File: src/rtl/latch_wr_arbiter_if.sv
// latch_wr_arbiter_if: requester/latch-bank bundle for latch_wr_arbiter.
// master = requester side (req, req_addr, req_data); slave = arbiter side.
interface latch_wr_arbiter_if #(
  parameter int NREQ   = 4,
  parameter int NLATCH = 4,
  parameter int DW     = 8
);
  localparam int AW = (NLATCH > 1) ? $clog2(NLATCH) : 1;

  logic [NREQ-1:0]    req;
  logic [NREQ*AW-1:0] req_addr;
  logic [NREQ*DW-1:0] req_data;
  logic [NREQ-1:0]    gnt;
  logic               busy;
  logic [DW-1:0]      lat_d;
  logic [NLATCH-1:0]  lat_en;

  modport master (
    output req, req_addr, req_data,
    input  gnt, busy, lat_d, lat_en
  );

  modport slave (
    input  req, req_addr, req_data,
    output gnt, busy, lat_d, lat_en
  );
endinterface

File: src/rtl/latch_wr_arbiter.sv
// latch_wr_arbiter: round-robin writer into a shared bank of D/EN latches.
// Ports: clk, rst_n (async low), bus (slave: req/addr/data in; gnt/busy/lat_d/lat_en out).
// Macro LATCH_WR_ARBITER_FIXED_PRIO_EN: lowest req index wins, no rr pointer.
module latch_wr_arbiter #(
  parameter int NREQ      = 4,
  parameter int NLATCH    = 4,
  parameter int DW        = 8,
  parameter int PULSE_CYC = 2,
  parameter int GAP_CYC   = 1
) (
  input  logic clk,
  input  logic rst_n,
  latch_wr_arbiter_if.slave bus
);
  localparam int AW   = (NLATCH > 1) ? $clog2(NLATCH) : 1;
  localparam int IW   = $clog2(NREQ);
  localparam int CMAX = (PULSE_CYC > GAP_CYC) ? PULSE_CYC : GAP_CYC;
  localparam int CW   = $clog2(CMAX + 1);

  typedef enum logic [1:0] {
    IDLE, SETUP, PULSE, HOLD
  } state_e;

  state_e state_q, state_n;
  logic [CW-1:0] cnt_q, cnt_n;

  logic [IW-1:0] start;
  logic [IW-1:0] idx;
  logic [IW-1:0] win_n;
  logic          hit;
  logic [AW-1:0] win_addr;
  logic [DW-1:0] win_data;

  logic [IW-1:0]     win_q;
  logic [AW-1:0]     addr_q;
  logic [NREQ-1:0]   gnt_q, gnt_n;
  logic              busy_q, busy_n;
  logic [DW-1:0]     lat_d_q, lat_d_n;
  logic [NLATCH-1:0] lat_en_q, lat_en_n;

  logic last_pulse, last_hold;
  assign last_pulse = (cnt_q == CW'(PULSE_CYC - 1));
  assign last_hold  = (cnt_q == CW'(GAP_CYC - 1));

`ifdef LATCH_WR_ARBITER_FIXED_PRIO_EN
  assign start = '0;
`else
  logic [IW-1:0] rr_q;

  always_ff @(posedge clk or negedge rst_n) begin
    if (!rst_n) begin
      rr_q <= '0;
    end else if (state_q == HOLD && last_hold) begin
      rr_q <= (int'(win_q) == NREQ - 1) ? '0 : win_q + IW'(1);
    end
  end

  assign start = rr_q;
`endif

  // First requester found walking up from start, wrapping at NREQ.
  always_comb begin
    hit   = 1'b0;
    win_n = '0;
    idx   = '0;
    for (int k = 0; k < NREQ; k++) begin
      idx = IW'((int'(start) + k) % NREQ);
      if (!hit && bus.req[idx]) begin
        hit   = 1'b1;
        win_n = idx;
      end
    end
  end

  assign win_addr = bus.req_addr[win_n*AW +: AW];
  assign win_data = bus.req_data[win_n*DW +: DW];

  always_ff @(posedge clk or negedge rst_n) begin
    if (!rst_n) begin
      state_q <= IDLE;
      cnt_q   <= '0;
    end else begin
      state_q <= state_n;
      cnt_q   <= cnt_n;
    end
  end

  always_comb begin
    state_n = state_q;
    cnt_n   = cnt_q;
    unique case (state_q)
      IDLE: begin
        if (hit) begin
          state_n = SETUP;
          cnt_n   = '0;
        end
      end
      SETUP: begin
        state_n = PULSE;
        cnt_n   = '0;
      end
      PULSE: begin
        if (last_pulse) begin
          state_n = HOLD;
          cnt_n   = '0;
        end else begin
          cnt_n = cnt_q + CW'(1);
        end
      end
      HOLD: begin
        if (last_hold) begin
          state_n = IDLE;
          cnt_n   = '0;
        end else begin
          cnt_n = cnt_q + CW'(1);
        end
      end
      default: begin
        state_n = IDLE;
        cnt_n   = '0;
      end
    endcase
  end

  // Outputs are computed from the next state and registered, so every
  // output is a flop and lat_en lines up exactly with the PULSE window.
  always_comb begin
    busy_n   = (state_n != IDLE);
    lat_d_n  = lat_d_q;
    lat_en_n = '0;
    gnt_n    = '0;
    if (state_q == IDLE && hit) begin
      lat_d_n = win_data;
    end
    if (state_n == PULSE && int'(addr_q) < NLATCH) begin
      lat_en_n[addr_q] = 1'b1;
    end
    if (state_n == HOLD && cnt_n == CW'(GAP_CYC - 1)) begin
      gnt_n[win_q] = 1'b1;
    end
  end

  always_ff @(posedge clk or negedge rst_n) begin
    if (!rst_n) begin
      win_q    <= '0;
      addr_q   <= '0;
      gnt_q    <= '0;
      busy_q   <= 1'b0;
      lat_d_q  <= '0;
      lat_en_q <= '0;
    end else begin
      if (state_q == IDLE && hit) begin
        win_q  <= win_n;
        addr_q <= win_addr;
      end
      gnt_q    <= gnt_n;
      busy_q   <= busy_n;
      lat_d_q  <= lat_d_n;
      lat_en_q <= lat_en_n;
    end
  end

  assign bus.gnt    = gnt_q;
  assign bus.busy   = busy_q;
  assign bus.lat_d  = lat_d_q;
  assign bus.lat_en = lat_en_q;

endmodule

File: src/flat_wrapper.sv
// flat-port wrapper written by rule: the top's interface ports become plain ports
module latch_wr_arbiter_flat 
#(
  parameter int NREQ      = 4,
  parameter int NLATCH    = 4,
  parameter int DW        = 8,
  parameter int PULSE_CYC = 2,
  parameter int GAP_CYC   = 1
)
  (clk, rst_n, bus_req, bus_req_addr, bus_req_data, bus_gnt, bus_busy, bus_lat_d, bus_lat_en);
  latch_wr_arbiter_if #(.NREQ(NREQ), .NLATCH(NLATCH), .DW(DW)) bus_i ();
  input  logic clk;
  input  logic rst_n;
  input wire logic [$bits(bus_i.req)-1:0] bus_req;
  input wire logic [$bits(bus_i.req_addr)-1:0] bus_req_addr;
  input wire logic [$bits(bus_i.req_data)-1:0] bus_req_data;
  output wire logic [$bits(bus_i.gnt)-1:0] bus_gnt;
  output wire logic [$bits(bus_i.busy)-1:0] bus_busy;
  output wire logic [$bits(bus_i.lat_d)-1:0] bus_lat_d;
  output wire logic [$bits(bus_i.lat_en)-1:0] bus_lat_en;
  assign bus_i.req = bus_req;
  assign bus_i.req_addr = bus_req_addr;
  assign bus_i.req_data = bus_req_data;
  assign bus_gnt = bus_i.gnt;
  assign bus_busy = bus_i.busy;
  assign bus_lat_d = bus_i.lat_d;
  assign bus_lat_en = bus_i.lat_en;
  latch_wr_arbiter #(.NREQ(NREQ), .NLATCH(NLATCH), .DW(DW), .PULSE_CYC(PULSE_CYC), .GAP_CYC(GAP_CYC)) u_core (.clk(clk), .rst_n(rst_n), .bus(bus_i));
endmodule
File: config.mk
export PLATFORM = asap7
export DESIGN_NAME = latch_wr_arbiter_flat
export DESIGN_NICKNAME = d
export VERILOG_FILES = /design/src/rtl/latch_wr_arbiter_if.sv /design/src/rtl/latch_wr_arbiter.sv /design/src/flat_wrapper.sv
export SDC_FILE = /design/constraint.sdc
export NUM_CORES = 1
export LEC_CHECK = 0
export BUFFER_PORTS_ARGS = -buffer_cell BUFx4_ASAP7_75t_R
export CORE_AREA = 1 1 8.2 8.4
export CORNER = BC
export CTS_BUF_LIST = BUFx8_ASAP7_75t_R
export DETAILED_ROUTE_END_ITERATION = 7
export DIE_AREA = 0 0 9.2 9.4
export GPL_TIMING_DRIVEN = 0
export HOLD_SLACK_MARGIN = 6.0
export PLACE_DENSITY = 0.82
export SLEW_MARGIN = 15
export SYNTH_ARGS = -nofsm -noshare
export SYNTH_HDL_FRONTEND = slang
export SYNTH_SLANG_ARGS = --single-unit
export TNS_END_PERCENT = 20
File: constraint.sdc
# times in ps, capacitances in fF
create_clock -name clk -period 230 [get_ports clk]
set_input_delay 69 -clock clk [delete_from_list [all_inputs] [get_ports clk]]
set_output_delay 69 -clock clk [all_outputs]
set_load 0.5 [all_outputs]
# Yosys cells after proc, flatten, opt, wreduce, memory -nomap -nowiden
# Cells that the tools add are included.
dict set report op_classes {
  n_addsub 5
  n_lt_le_gt_ge 8
  n_reduce_logical 15
  shifts 2
  eq_ne 7
  muxes 31
}
# op n
set ops {}
lappend ops {{variable part select 32 x 6 -> 8 bit} 1}
lappend ops {{two-way mux 2 bit} 11}
lappend ops {{< comparator 2 x 3 -> 1 bit, second input constant} 6}
lappend ops {{case mux 2 bit (4 select lines)} 2}
lappend ops {{two-way mux 1 bit} 10}
lappend ops {{binary-select mux 1 bit (select 2 bit)} 4}
lappend ops {{== test 2 bit, second input constant} 4}
lappend ops {{logical AND 1 bit} 8}
lappend ops {{two-way mux 4 bit} 2}
lappend ops {{variable part select 8 x 4 -> 2 bit} 1}
lappend ops {{adder 2 x 1 -> 2 bit, second input constant} 3}
lappend ops {{== test 2 x 1 -> 1 bit, second input constant} 3}
lappend ops {{zero test 2 bit} 3}
lappend ops {{adder 2 bit, second input constant} 2}
lappend ops {{demux 1 bit (select 2 bit)} 2}
lappend ops {{greater-or-equal comparator 2 x 1 -> 1 bit, second input constant} 2}
lappend ops {{zero test 1 bit} 3}
lappend ops {{nonzero test 2 bit} 1}
dict set report word_totals {
  output_inout_bits 17
  elab_cells 77
  regBits 27
  input_bits 46
}

# Logic depth before layout (Yosys ltp)
# Gate-level depths: netlist (run 1).
dict set report logic_depth {
  ltp_word 17
  depth_mapped 7
  mapped_depth_nobuf 5
}

# Least setup slack after synthesis (run 1)
# OpenSTA, ideal clock, no wires.
dict set report synth_timing {
  kind {input -> register}
  from {input port bus_req[3]}
  to {register u_core.addr_q[1]}
  t_arrival_ps 185.5
  path_slack_ps 29.6
  setup_time_ps 14.8
  path_buffers 1
  cell_stages 6
  required_ps 215.2
  cell_sequence {OR2x6 -> OR3x2 -> AND2x4 -> BUFx12f -> NAND2x2 -> OA222x2}
}
dict set report synth_via {
  elab_chain_cells 13
  elab_cells_between_ends 24
  cone_classes {shift: 1; mux: 16; reduce/logical: 7}
}
# element line
set synth_rtl {}
lappend synth_rtl {{from (decl)} flat_wrapper.sv:14} ;# input wire logic [$bits(bus_i.req)-1:0] bus_req;
lappend synth_rtl {{binary-select mux 1 bit (select 2 bit)} latch_wr_arbiter.sv:68} ;# if (!hit && bus.req[idx]) begin
lappend synth_rtl {{two-way mux 1 bit (implied by the code)} latch_wr_arbiter.sv:68}
lappend synth_rtl {{two-way mux 1 bit} latch_wr_arbiter.sv:68}
lappend synth_rtl {{zero test 1 bit} latch_wr_arbiter.sv:68}
lappend synth_rtl {{logical AND 1 bit} latch_wr_arbiter.sv:68}
lappend synth_rtl {{two-way mux 1 bit} latch_wr_arbiter.sv:68}
lappend synth_rtl {{zero test 1 bit} latch_wr_arbiter.sv:68}
lappend synth_rtl {{logical AND 1 bit} latch_wr_arbiter.sv:68}
lappend synth_rtl {{two-way mux 1 bit} latch_wr_arbiter.sv:68}
lappend synth_rtl {{zero test 1 bit} latch_wr_arbiter.sv:68}
lappend synth_rtl {{logical AND 1 bit} latch_wr_arbiter.sv:68}
lappend synth_rtl {{two-way mux 2 bit or two-way mux 1 bit (tied branches)} latch_wr_arbiter.sv:68}
lappend synth_rtl {{variable part select 8 x 4 -> 2 bit or logical AND 1 bit (tied branches)} {latch_wr_arbiter.sv:75, latch_wr_arbiter.sv:152}}
lappend synth_rtl {{to (signal assigned)} latch_wr_arbiter.sv:154} ;# addr_q <= win_addr;
lappend synth_rtl {{to (decl)} latch_wr_arbiter.sv:35} ;# logic [AW-1:0] addr_q;
# Parallel ways exist; a longest one is shown, timed or not. The select of a mux whose other input is x is not followed.
# A chain may end at the register's enable or synchronous reset.

# Final worst setup path (run 1)
dict set report layout_timing {
  from {input port bus_req[3]}
  to {register u_core.lat_d_q[6], in the netlist u_core.bus.lat_d[6]}
}
dict set report layout_via {
  elab_chain_cells 13
  elab_cells_between_ends 24
  cone_classes {shift: 1; mux: 16; reduce/logical: 7}
}
# element line
set layout_rtl {}
lappend layout_rtl {{binary-select mux 1 bit (select 2 bit)} latch_wr_arbiter.sv:68}
lappend layout_rtl {{two-way mux 1 bit (implied by the code)} latch_wr_arbiter.sv:68}
lappend layout_rtl {{two-way mux 1 bit} latch_wr_arbiter.sv:68}
lappend layout_rtl {{zero test 1 bit} latch_wr_arbiter.sv:68}
lappend layout_rtl {{logical AND 1 bit} latch_wr_arbiter.sv:68}
lappend layout_rtl {{two-way mux 1 bit} latch_wr_arbiter.sv:68}
lappend layout_rtl {{zero test 1 bit} latch_wr_arbiter.sv:68}
lappend layout_rtl {{logical AND 1 bit} latch_wr_arbiter.sv:68}
lappend layout_rtl {{two-way mux 1 bit} latch_wr_arbiter.sv:68}
lappend layout_rtl {{zero test 1 bit} latch_wr_arbiter.sv:68}
lappend layout_rtl {{logical AND 1 bit} latch_wr_arbiter.sv:68}
lappend layout_rtl {{two-way mux 2 bit or two-way mux 1 bit (tied branches)} latch_wr_arbiter.sv:68}
lappend layout_rtl {{variable part select 32 x 6 -> 8 bit or logical AND 1 bit (tied branches)} {latch_wr_arbiter.sv:76, latch_wr_arbiter.sv:132}}
lappend layout_rtl {{to (signal assigned)} latch_wr_arbiter.sv:158} ;# lat_d_q <= lat_d_n;
lappend layout_rtl {{to (decl)} latch_wr_arbiter.sv:38} ;# logic [DW-1:0] lat_d_q, lat_d_n;
# Parallel ways exist; a longest one is shown, timed or not. The select of a mux whose other input is x is not followed.

==> results.py, run 1 <==
metrics = {
    "layout": {
        "antenna_cells": 0,
        "utilization_pct": 66.8,
        "fin_nets": 317,
        "design_area_um2": 34.7,
        "drive_above_1_share_pct": 47.4,
        "area_growth_pct": 38.3,
    },
    "detailed_routing": {
        "wl_per_cell_um": 1.55,
        "drt.antenna.violating_nets": 0,
        "wl_m4_um": 51,
        "finalWirelength_um": 502,
        "drt-vias-per-instance": 6.19,
        "m2Wirelength_um": 176,
        "drt_iter0_markers": 63,
        "wl_m3_um": 232,
        "dr_total_vias": 2006,
        "drtPass1Iterations": 4,
        "drc": 0,
    },
    "synthesis": {
        "synth_comb_area_leader": "compound AO/OA/AOI/OAI gates",
        "ys_ff_latch": 27,
        "yosysTopAreaCell": "DFFASRHQNx1",
        "synth_area_leaders": "DFFASRHQNx1, OA211x2, AO21x1, INVx1, OA222x2",
        "yosysMostFrequentCell": "INVx1",
        "synth_compound_area_share_pct": 35.4,
        "synthAdderAreaFrac_pct": 0,
        "synth_xor_area_share_pct": 0.640,
        "ys_seq_area_share_pct": 40.8,
        "ys.warnings.count": 1,
        "synth-simple-area-share_pct": 13.0,
        "synth_top_area_share_pct": 40.8,
        "synth_flop_cell": "DFFASRHQNx1",
        "yosys-top-cells-count": "INVx1, OA211x2, DFFASRHQNx1",
        "syn_avg_cell_area_um2": 0.141,
        "post_synth_num_cell_types": 30,
        "synthArstFlopShare_pct": 100,
        "synth_cells": 178,
        "syn_area_um2": 25.1,
    },
    "global_routing": {
        "grt_pass1_wl_um": 832,
        "grt_pass1_vias": 1982,
        "track_usage_pct": 7.39,
        "overflow": 0,
        "grt_max_degree": 28,
    },
    "floorplanning": {
        "dieArea_um2": 86.5,
        "die_height_um": 9.40,
        "core_area_um2": 52.0,
        "row_count": 27,
        "die_w_um": 9.20,
        "num_io_pins": 63,
        "initial_utilization_pct": 48.3,
    },
    "critical_path": {
        "cp-end-kind": "flip-flop",
        "r2r_slack_ps": 38,
        "reg2regPathDepth": 7,
        "startpoint_type": "primary input",
        "crit_arrival_ps": 216,
        "crit_type": "primary input to flip-flop",
        "timing.rr.start": "u_core.rr_q[1]",
        "crit_required_ps": 251,
        "timing.rr.end": "u_core.bus.lat_d[7]",
        "crit_fanout": 10,
    },
    "cts": {
        "cts_made_buffers": 3,
        "cts_resized": 0,
        "cts-root-buf": "BUFx8",
        "clock_path_buffers": 2,
        "post-cts-setup-buffers": 0,
        "clock_sinks": 27,
        "cts.clk_slew.worst_paths_ps": 13,
        "htreeDepth": 1,
        "postCtsHoldBufs": 0,
        "cts_tree": "done",
        "clk_latency_ps": 35,
    },
    "place": {
        "io_buffer_count": 62,
        "place_hpwl_um": 424,
        "place_area_um2": 34.1,
        "pre_cts_ws_ps": -0.179,
        "finalWeightedCongestion": 0.499,
    },
    "timing": {
        "fin_worst_skew_ps": 2.24,
        "slew_headroom_pct": 85.0,
        "period_needed_ps": 195,
        "max_freq_mhz": 5130,
        "setup_viol_count_final": 0,
        "period_share_pct": 84.8,
        "holdWs_ps": 42.0,
        "drv_slew": 0,
        "fin_ws_ps": 34.9,
        "grt_setup_unrepaired": "false",
        "worst_slew_pin_slew_ps": 48.0,
        "hold_viol_final": 0,
    },
    "power_and_ir_drop": {
        "pwr_density_cell_mw_per_mm2": 31300,
        "power.total_uw": 1090,
        "netSwitchingFraction_pct": 35.5,
        "power_frac_comb_pct": 60.4,
        "p_switching_uw": 386,
        "p_int_uw": 700,
        "ir_drop_v": 0.00559,
        "leakage_uw": 0.0180,
        "pwr-share-clk_pct": 10.3,
        "pwr-share-seq_pct": 29.3,
    },
    "run_status": {
        "outcome": "finished, final reports clean",
    },
    "run": {
        "drv_cap": 0,
    },
    "worst_hold_path": {
        "hp-class": "primary input to asynchronous set/reset pin",
    },
}
## stage by stage
| stage | instances | TNS (ps) |
|---|---|---|
| floorplan | 204 | 0 |
| global placement | 320 | 0 |
| detailed placement | 320 | -0.447 |
| CTS | 324 | 0 |
| global route | 324 | 0 |
| finish | 324 | 0 |
## cells by family (layout without fill, tap and decap cells)
kind of cell	Yosys count	count (layout)
flops	27	27
other cells	1	27
buf+inv	42	108
xor+xnor	1	1
simple gates	32	32
compound gates	75	75
## state kept, by name, indices dropped and copies added, names as in the netlist
name,flops
u_core.bus.lat_d,8
u_core.bus.busy,1
u_core.cnt_q,2
u_core.bus.lat_en,4
u_core.win_q,2
u_core.rr_q,2
u_core.bus.gnt,4
u_core.state_q,2
u_core.addr_q,2
## power by group through the flow
stage / logic [µW] / registers, µW / clock network, µW
2_1_floorplan: 509 / 317 / 0
6_report: 656 / 319 / 111
4_1_cts: 660 / 319 / 113
3_3_place_gp: 652 / 321 / 0
3_5_place_dp: 658 / 322 / 0
5_1_grt: 687 / 323 / 116
## how the worst max path moves through the flow
stage | from | to
global placement | bus_req[3] | u_core.bus.lat_d[7]
detailed placement | bus_req[3] | u_core.bus.lat_d[6]
finish | bus_req[3] | u_core.bus.lat_d[6]
CTS | bus_req[3] | u_core.addr_q[1]
global route | bus_req[3] | u_core.addr_q[1]
floorplan | bus_req[3] | u_core.addr_q[1]
## worst max-delay path, cell delays in order
cell     delay, ps
BUFx4           20
OR2x6           21
OR3x2           28
AND2x4          19
BUFx12f         15
NAND2x2         14
OA222x2         28
## cell usage in the layout (no fill, tap or decap)
cell type / Yosys / layout
AO21x1: 21 / 21
DFFASRHQNx1: 27 / 27
AND2x2: 4 / 4
BUFx6f: 2 / 2
AOI221x1: 3 / 3
BUFx8: 0 / 3
BUFx2: 5 / 5
AO22x1: 1 / 1
AO21x2: 1 / 1
INVx2: 1 / 1
XOR2x2: 1 / 1
INVx1: 31 / 32
OR3x2: 2 / 2
BUFx12f: 1 / 1
OA211x2: 29 / 29
OA222x2: 6 / 6
OA21x2: 3 / 3
OR3x1: 3 / 3
NOR2x1: 5 / 5
AND2x4: 2 / 2
OR2x6: 2 / 2
BUFx3: 2 / 2
AND3x1: 4 / 4
BUFx4: 0 / 62
AO221x1: 6 / 6
NAND2x1: 7 / 7
AOI21x1: 2 / 2
AND4x1: 1 / 1
OAI21x1: 2 / 2
TIEHIx1: 1 / 27
NAND2x2: 2 / 2
AO32x1: 1 / 1
## routing by layer
| layer | track usage (%) | vias to the layer above | part of all wire (%) |
|---|---|---|---|
| M2 | 15.9 | 1057 | 35 |
| M5 | 4.38 | 0 | 8.4 |
| M7 | 0 | - | 0 |
| M4 | 2.38 | 33 | 10 |
| M6 | 0 | 0 | 0 |
| M3 | 13.8 | 115 | 46 |
| M1 | - | 801 | - |
## cell type report
type                       instances  area (µm²)
fill                             286        17.3
multi-input combinational        108        12.3
sequential                        27        10.2
timing repair buffer              62        6.33
tap                               54        1.57
inverter                          32        1.41
tie                               27        1.18
buffer                            10        1.09
clock buffer                       3       0.525
clock inverter                     1      0.0437
(Power assumes the default switching activity.)
==> inputs of run 2 (changes only) <==
==> constraint.sdc (replaced) <==
# times in ps, capacitances in fF
create_clock -name clk -period 191 [get_ports clk]
set_input_delay 57.3 -clock clk [delete_from_list [all_inputs] [get_ports clk]]
set_output_delay 57.3 -clock clk [all_outputs]
set_load 0.5 [all_outputs]
==> results.py, run 2 (same netlist as run 1, synthesis figures left out) <==
metrics = {
    "layout": {
        "area_growth_pct": 38.7,
        "antenna_cells": 0,
        "nFillCells": 286,
        "instances_no_fill": 325,
        "final_common_cell": "BUFx4",
        "drive_above_1_share_pct": 47.6,
        "largest_reg_flops": 8,
        "fin_nets": 318,
        "final_cell_mix": "BUFx4, INVx1, OA211x2",
    },
    "critical_path": {
        "r2r_slack_ps": 5,
        "crit_arrival_ps": 208,
        "cp_slowest_cell": "DFFASRHQNx1",
        "timing.rr.end": "u_core.bus.lat_d[6]",
        "crit_type": "flip-flop to flip-flop",
        "crit_fanout": 10,
        "path_buf_inv": 2,
        "cp-end-kind": "flip-flop",
        "startpoint_type": "flip-flop",
        "crit_required_ps": 212,
        "reg2regPathDepth": 6,
        "timing.rr.start": "u_core.state_q[1]",
        "critPathTopFamily": "flip-flops",
        "cp_cell_sequence": "NAND2x1 > INVx1 > AND2x4 > BUFx12f > NAND2x2 > OA222x2",
        "cpPeakStageDelay_ps": 56,
    },
    "place": {
        "place_hpwl_um": 424,
        "dpl.cell_count": 320,
        "io_buffer_count": 62,
        "finalWeightedCongestion": 0.499,
    },
    "floorplanning": {
        "dieArea_um2": 86.5,
        "row_count": 27,
        "num_io_pins": 63,
        "initial_utilization_pct": 48.3,
        "core_area_um2": 52.0,
        "die_height_um": 9.40,
        "die_w_um": 9.20,
    },
    "run_status": {
        "outcome": "finished, final reports clean",
    },
    "timing": {
        "max_freq_mhz": 5360,
        "period_share_pct": 97.6,
        "period_needed_ps": 186,
        "fin_worst_skew_ps": 2.22,
        "fin_tns_setup_ps": 0,
        "grt_setup_unrepaired": "false",
        "setup_viol_count_final": 0,
        "hold_viol_final": 0,
        "slew_headroom_pct": 84.9,
        "worst_slew_pin_slew_ps": 48.2,
        "drv_slew": 0,
    },
    "global_routing": {
        "grt_max_degree": 28,
        "overflow": 0,
        "track_usage_pct": 7.39,
        "grt_pass1_vias": 1982,
        "grt_pass1_wl_um": 832,
    },
    "power_and_ir_drop": {
        "ir_drop_v": 0.00675,
        "pwr_density_cell_mw_per_mm2": 37800,
        "leakage_uw": 0.0181,
        "power.total_uw": 1310,
    },
    "cts": {
        "cts.clk_slew.worst_paths_ps": 14,
        "cts_tree": "done",
        "htreeDepth": 1,
        "cts_made_buffers": 3,
        "clock_sinks": 27,
        "clk_latency_ps": 35,
        "cts_resized": 0,
        "cts-root-buf": "BUFx8",
        "clock_path_buffers": 2,
    },
    "detailed_routing": {
        "drtPass1Iterations": 4,
        "wl_per_cell_um": 1.55,
        "finalWirelength_um": 503,
        "drt.antenna.violating_nets": 0,
        "drc": 0,
        "drt-vias-per-instance": 6.18,
        "dr_total_vias": 2008,
        "drt_iter0_markers": 64,
    },
    "run": {
        "drv_cap": 0,
    },
    "worst_hold_path": {
        "hp-class": "primary input to asynchronous set/reset pin",
    },
}
-- run 2: worst max path at each step --
stage	endpoint	depth (start not counted)	slack [ps]	start
floorplan	u_core.addr_q[1]	6	2	bus_req[3]
global placement	u_core.bus.lat_d[7]	7	-27	bus_req[3]
detailed placement	u_core.bus.lat_d[6]	7	-27	bus_req[3]
CTS	u_core.bus.lat_d[7]	7	2	u_core.rr_q[1]
global route	u_core.addr_q[1]	6	0.1	u_core.state_q[1]
finish	u_core.bus.lat_d[6]	6	5	u_core.state_q[1]
-- run 2: where the power goes --
part	switching (µW)	leakage [µW]	total (µW)	internal, µW
clock network	61.9	0.000473	135	72.8
registers	57.9	0.00306	384	326
logic	346	0.0145	795	450
total	465	0.0181	1310	849
-- run 2: stage by stage --
stage / setup slack [ps] / hold slack, ps / cell area (µm²) / utilization (%)
6_report: 4.54 / 30.2 / 34.8 / 66.9
5_1_grt: 0.129 / 31.0 / 34.8 / 66.9
4_1_cts: 1.62 / 30.9 / 34.7 / 66.8
3_5_place_dp: -27.5 / 46.1 / 34.1 / 65.7
3_3_place_gp: -27.2 / 46.0 / 34.1 / 65.7
2_1_floorplan: 2.34 / 40.4 / 26.2 / -
-- run 2: worst reg2reg max path, stage delays in order, from the launching register on --
cell and delay [ps]:
DFFASRHQNx1 56, NAND2x1 20, INVx1 17, AND2x4 21, BUFx12f 15, NAND2x2 15, OA222x2 29
-- run 2: final cells by class --
class	instances	area (µm²)	area share, %
Sequential cell	27	10.2	29.4
Clock inverter	1	0.0437	0.126
Multi-Input combinational cell	108	12.3	35.3
Tap cell	54	1.57	4.53
Inverter	32	1.41	4.07
Buffer	10	1.09	3.14
Clock buffer	3	0.525	1.51
Timing Repair Buffer	63	6.42	18.4
Tie cell	27	1.18	3.40
-- run 2: layer usage --
layer	track usage (%)	vias up	wire, µm
M7	0	-	0
M6	0	0	0
M5	4.38	0	41
M4	2.38	33	53
M3	13.8	121	233
M2	15.9	1051	175
M1	-	803	-
-- run 2: repair_timing --
action                                  4_1_cts  5_1_grt
hold buffers                                  0        0
setup buffers                                 0        1
endpoints found under the setup margin        0        5
==> inputs of run 3 (changes only) <==
--- a/config.mk
+++ b/config.mk
@@ -8,7 +8,7 @@
 export BUFFER_PORTS_ARGS = -buffer_cell BUFx4_ASAP7_75t_R
 export CORE_AREA = 1 1 8.2 8.4
 export CORNER = BC
-export CTS_BUF_LIST = BUFx8_ASAP7_75t_R
+export CTS_CLUSTER_DIAMETER = 25
 export DETAILED_ROUTE_END_ITERATION = 7
 export DIE_AREA = 0 0 9.2 9.4
 export GPL_TIMING_DRIVEN = 0
==> results.py, run 3 (same netlist as run 1, synthesis figures left out) <==
metrics = {
    "cts": {
        "htreeDepth": 1,
        "postCtsHoldBufs": 0,
        "cts-root-buf": "BUFx2",
        "clock_path_buffers": 2,
        "clock_sinks": 27,
        "cts.clk_slew.worst_paths_ps": 31,
        "cts_made_buffers": 3,
        "cts_tree": "done",
        "clk_latency_ps": 37,
        "cts_resized": 0,
    },
    "global_routing": {
        "grt_pass1_wl_um": 835,
        "track_usage_pct": 7.44,
        "overflow": 0,
        "grt_max_degree": 28,
        "grt_pass1_vias": 1990,
    },
    "layout": {
        "largest_reg_flops": 8,
        "drive_above_1_share_pct": 49.1,
        "antenna_cells": 0,
        "fin_nets": 324,
        "utilization_pct": 67.4,
        "design_area_um2": 35.0,
        "final_common_cell": "BUFx4",
        "area_growth_pct": 39.6,
        "final_cell_mix": "BUFx4, INVx1, OA211x2",
        "instances_no_fill": 331,
    },
    "detailed_routing": {
        "drt-vias-per-instance": 6.17,
        "m2Wirelength_um": 181,
        "wl_m4_um": 51,
        "drtPass1Iterations": 4,
        "drt_iter0_markers": 48,
        "wl_m3_um": 229,
        "drt.antenna.violating_nets": 0,
        "finalWirelength_um": 504,
        "wl_per_cell_um": 1.52,
        "drc": 0,
        "dr_total_vias": 2043,
    },
    "timing": {
        "period_needed_ps": 186,
        "holdWs_ps": 23.4,
        "slew_headroom_pct": 85.3,
        "fin_worst_skew_ps": 3.39,
        "period_share_pct": 97.4,
        "drv_slew": 0,
        "hold_viol_final": 0,
        "grt_setup_unrepaired": "false",
        "worst_slew_pin_slew_ps": 46.9,
        "max_freq_mhz": 5370,
        "setup_viol_count_final": 0,
        "fin_tns_setup_ps": 0,
    },
    "run_status": {
        "outcome": "finished, final reports clean",
    },
    "power_and_ir_drop": {
        "pwr_density_cell_mw_per_mm2": 37100,
        "leakage_uw": 0.0182,
        "ir_drop_v": 0.00668,
    },
    "worst_hold_path": {
        "hp-class": "primary input to asynchronous set/reset pin",
    },
    "floorplanning": {
        "core_area_um2": 52.0,
        "num_io_pins": 63,
        "row_count": 27,
        "initial_utilization_pct": 48.3,
        "die_w_um": 9.20,
        "dieArea_um2": 86.5,
        "die_height_um": 9.40,
    },
    "place": {
        "finalWeightedCongestion": 0.499,
        "place_hpwl_um": 424,
        "dpl.cell_count": 320,
        "place_area_um2": 34.1,
        "io_buffer_count": 62,
    },
    "critical_path": {
        "startpoint_type": "flip-flop",
        "crit_required_ps": 215,
        "crit_fanout": 6,
        "crit_type": "flip-flop to flip-flop",
        "cp-end-kind": "flip-flop",
        "crit_arrival_ps": 210,
    },
    "run": {
        "drv_cap": 0,
    },
}
-- run 3: repair_timing --
item                       CTS  global route
setup buffers                2             5
pin swaps                    0             1
setup endpoints to repair    5             6
-- run 3: per-layer routing --
metal	up-vias	track usage, %	part of all wire (%)
M1	815	-	-
M2	1064	15.9	36
M3	130	13.8	45
M4	34	2.52	10
M5	0	4.53	8.3
M6	0	0	0
M7	-	0	0
-- run 3: final cells by class --
class	count	area, µm²
buffer	10	1.09
clock buffer	4	0.292
fill	285	16.9
inverter	32	1.41
multi-input combinational	108	12.3
sequential	27	10.2
tap	54	1.57
tie	27	1.18
timing repair buffer	69	6.94
-- run 3: final timing paths --
| check | depth (start not counted) | startpoint | to | slack [ps] |
|---|---|---|---|---|
| worst min register to register | 2 | u_core.addr_q[0] | u_core.bus.lat_en[3] | 47 |
| worst min-delay path | 1 | rst_n | u_core.bus.busy | 23 |
| max in group asynchronous | 1 | rst_n | u_core.bus.lat_d[4] | 153 |
| worst max-delay path | 7 | u_core.rr_q[1] | u_core.bus.lat_d[2] | 5 |
| worst max register to register | 7 | u_core.rr_q[1] | u_core.bus.lat_d[2] | 5 |
| min in group clk | 2 | u_core.addr_q[0] | u_core.bus.lat_en[3] | 47 |
-- run 3: stage by stage --
step / setup WS, ps / power [µW]
after floorplan: 2.34 / 995
after global placement: -27.2 / 1170
after detailed placement: -27.5 / 1180
after CTS: 2.02 / 1280
after global routing: 0.0851 / 1350
final: 4.87 / 1300
-- run 3: critical path, stage by stage (launching register included) --
cell	delay (ps)
DFFASRHQNx1	48
BUFx6f	18
OAI21x1	6
AO221x1	21
OA21x2	22
BUFx3	16
AO21x1	15
OA222x2	25
-- run 3: power breakdown --
group	internal [µW]	switching, µW	leakage [µW]
Combinational	478	358	0.0150
Sequential	324	52.9	0.00306
Clock	28.2	59.8	0.000174
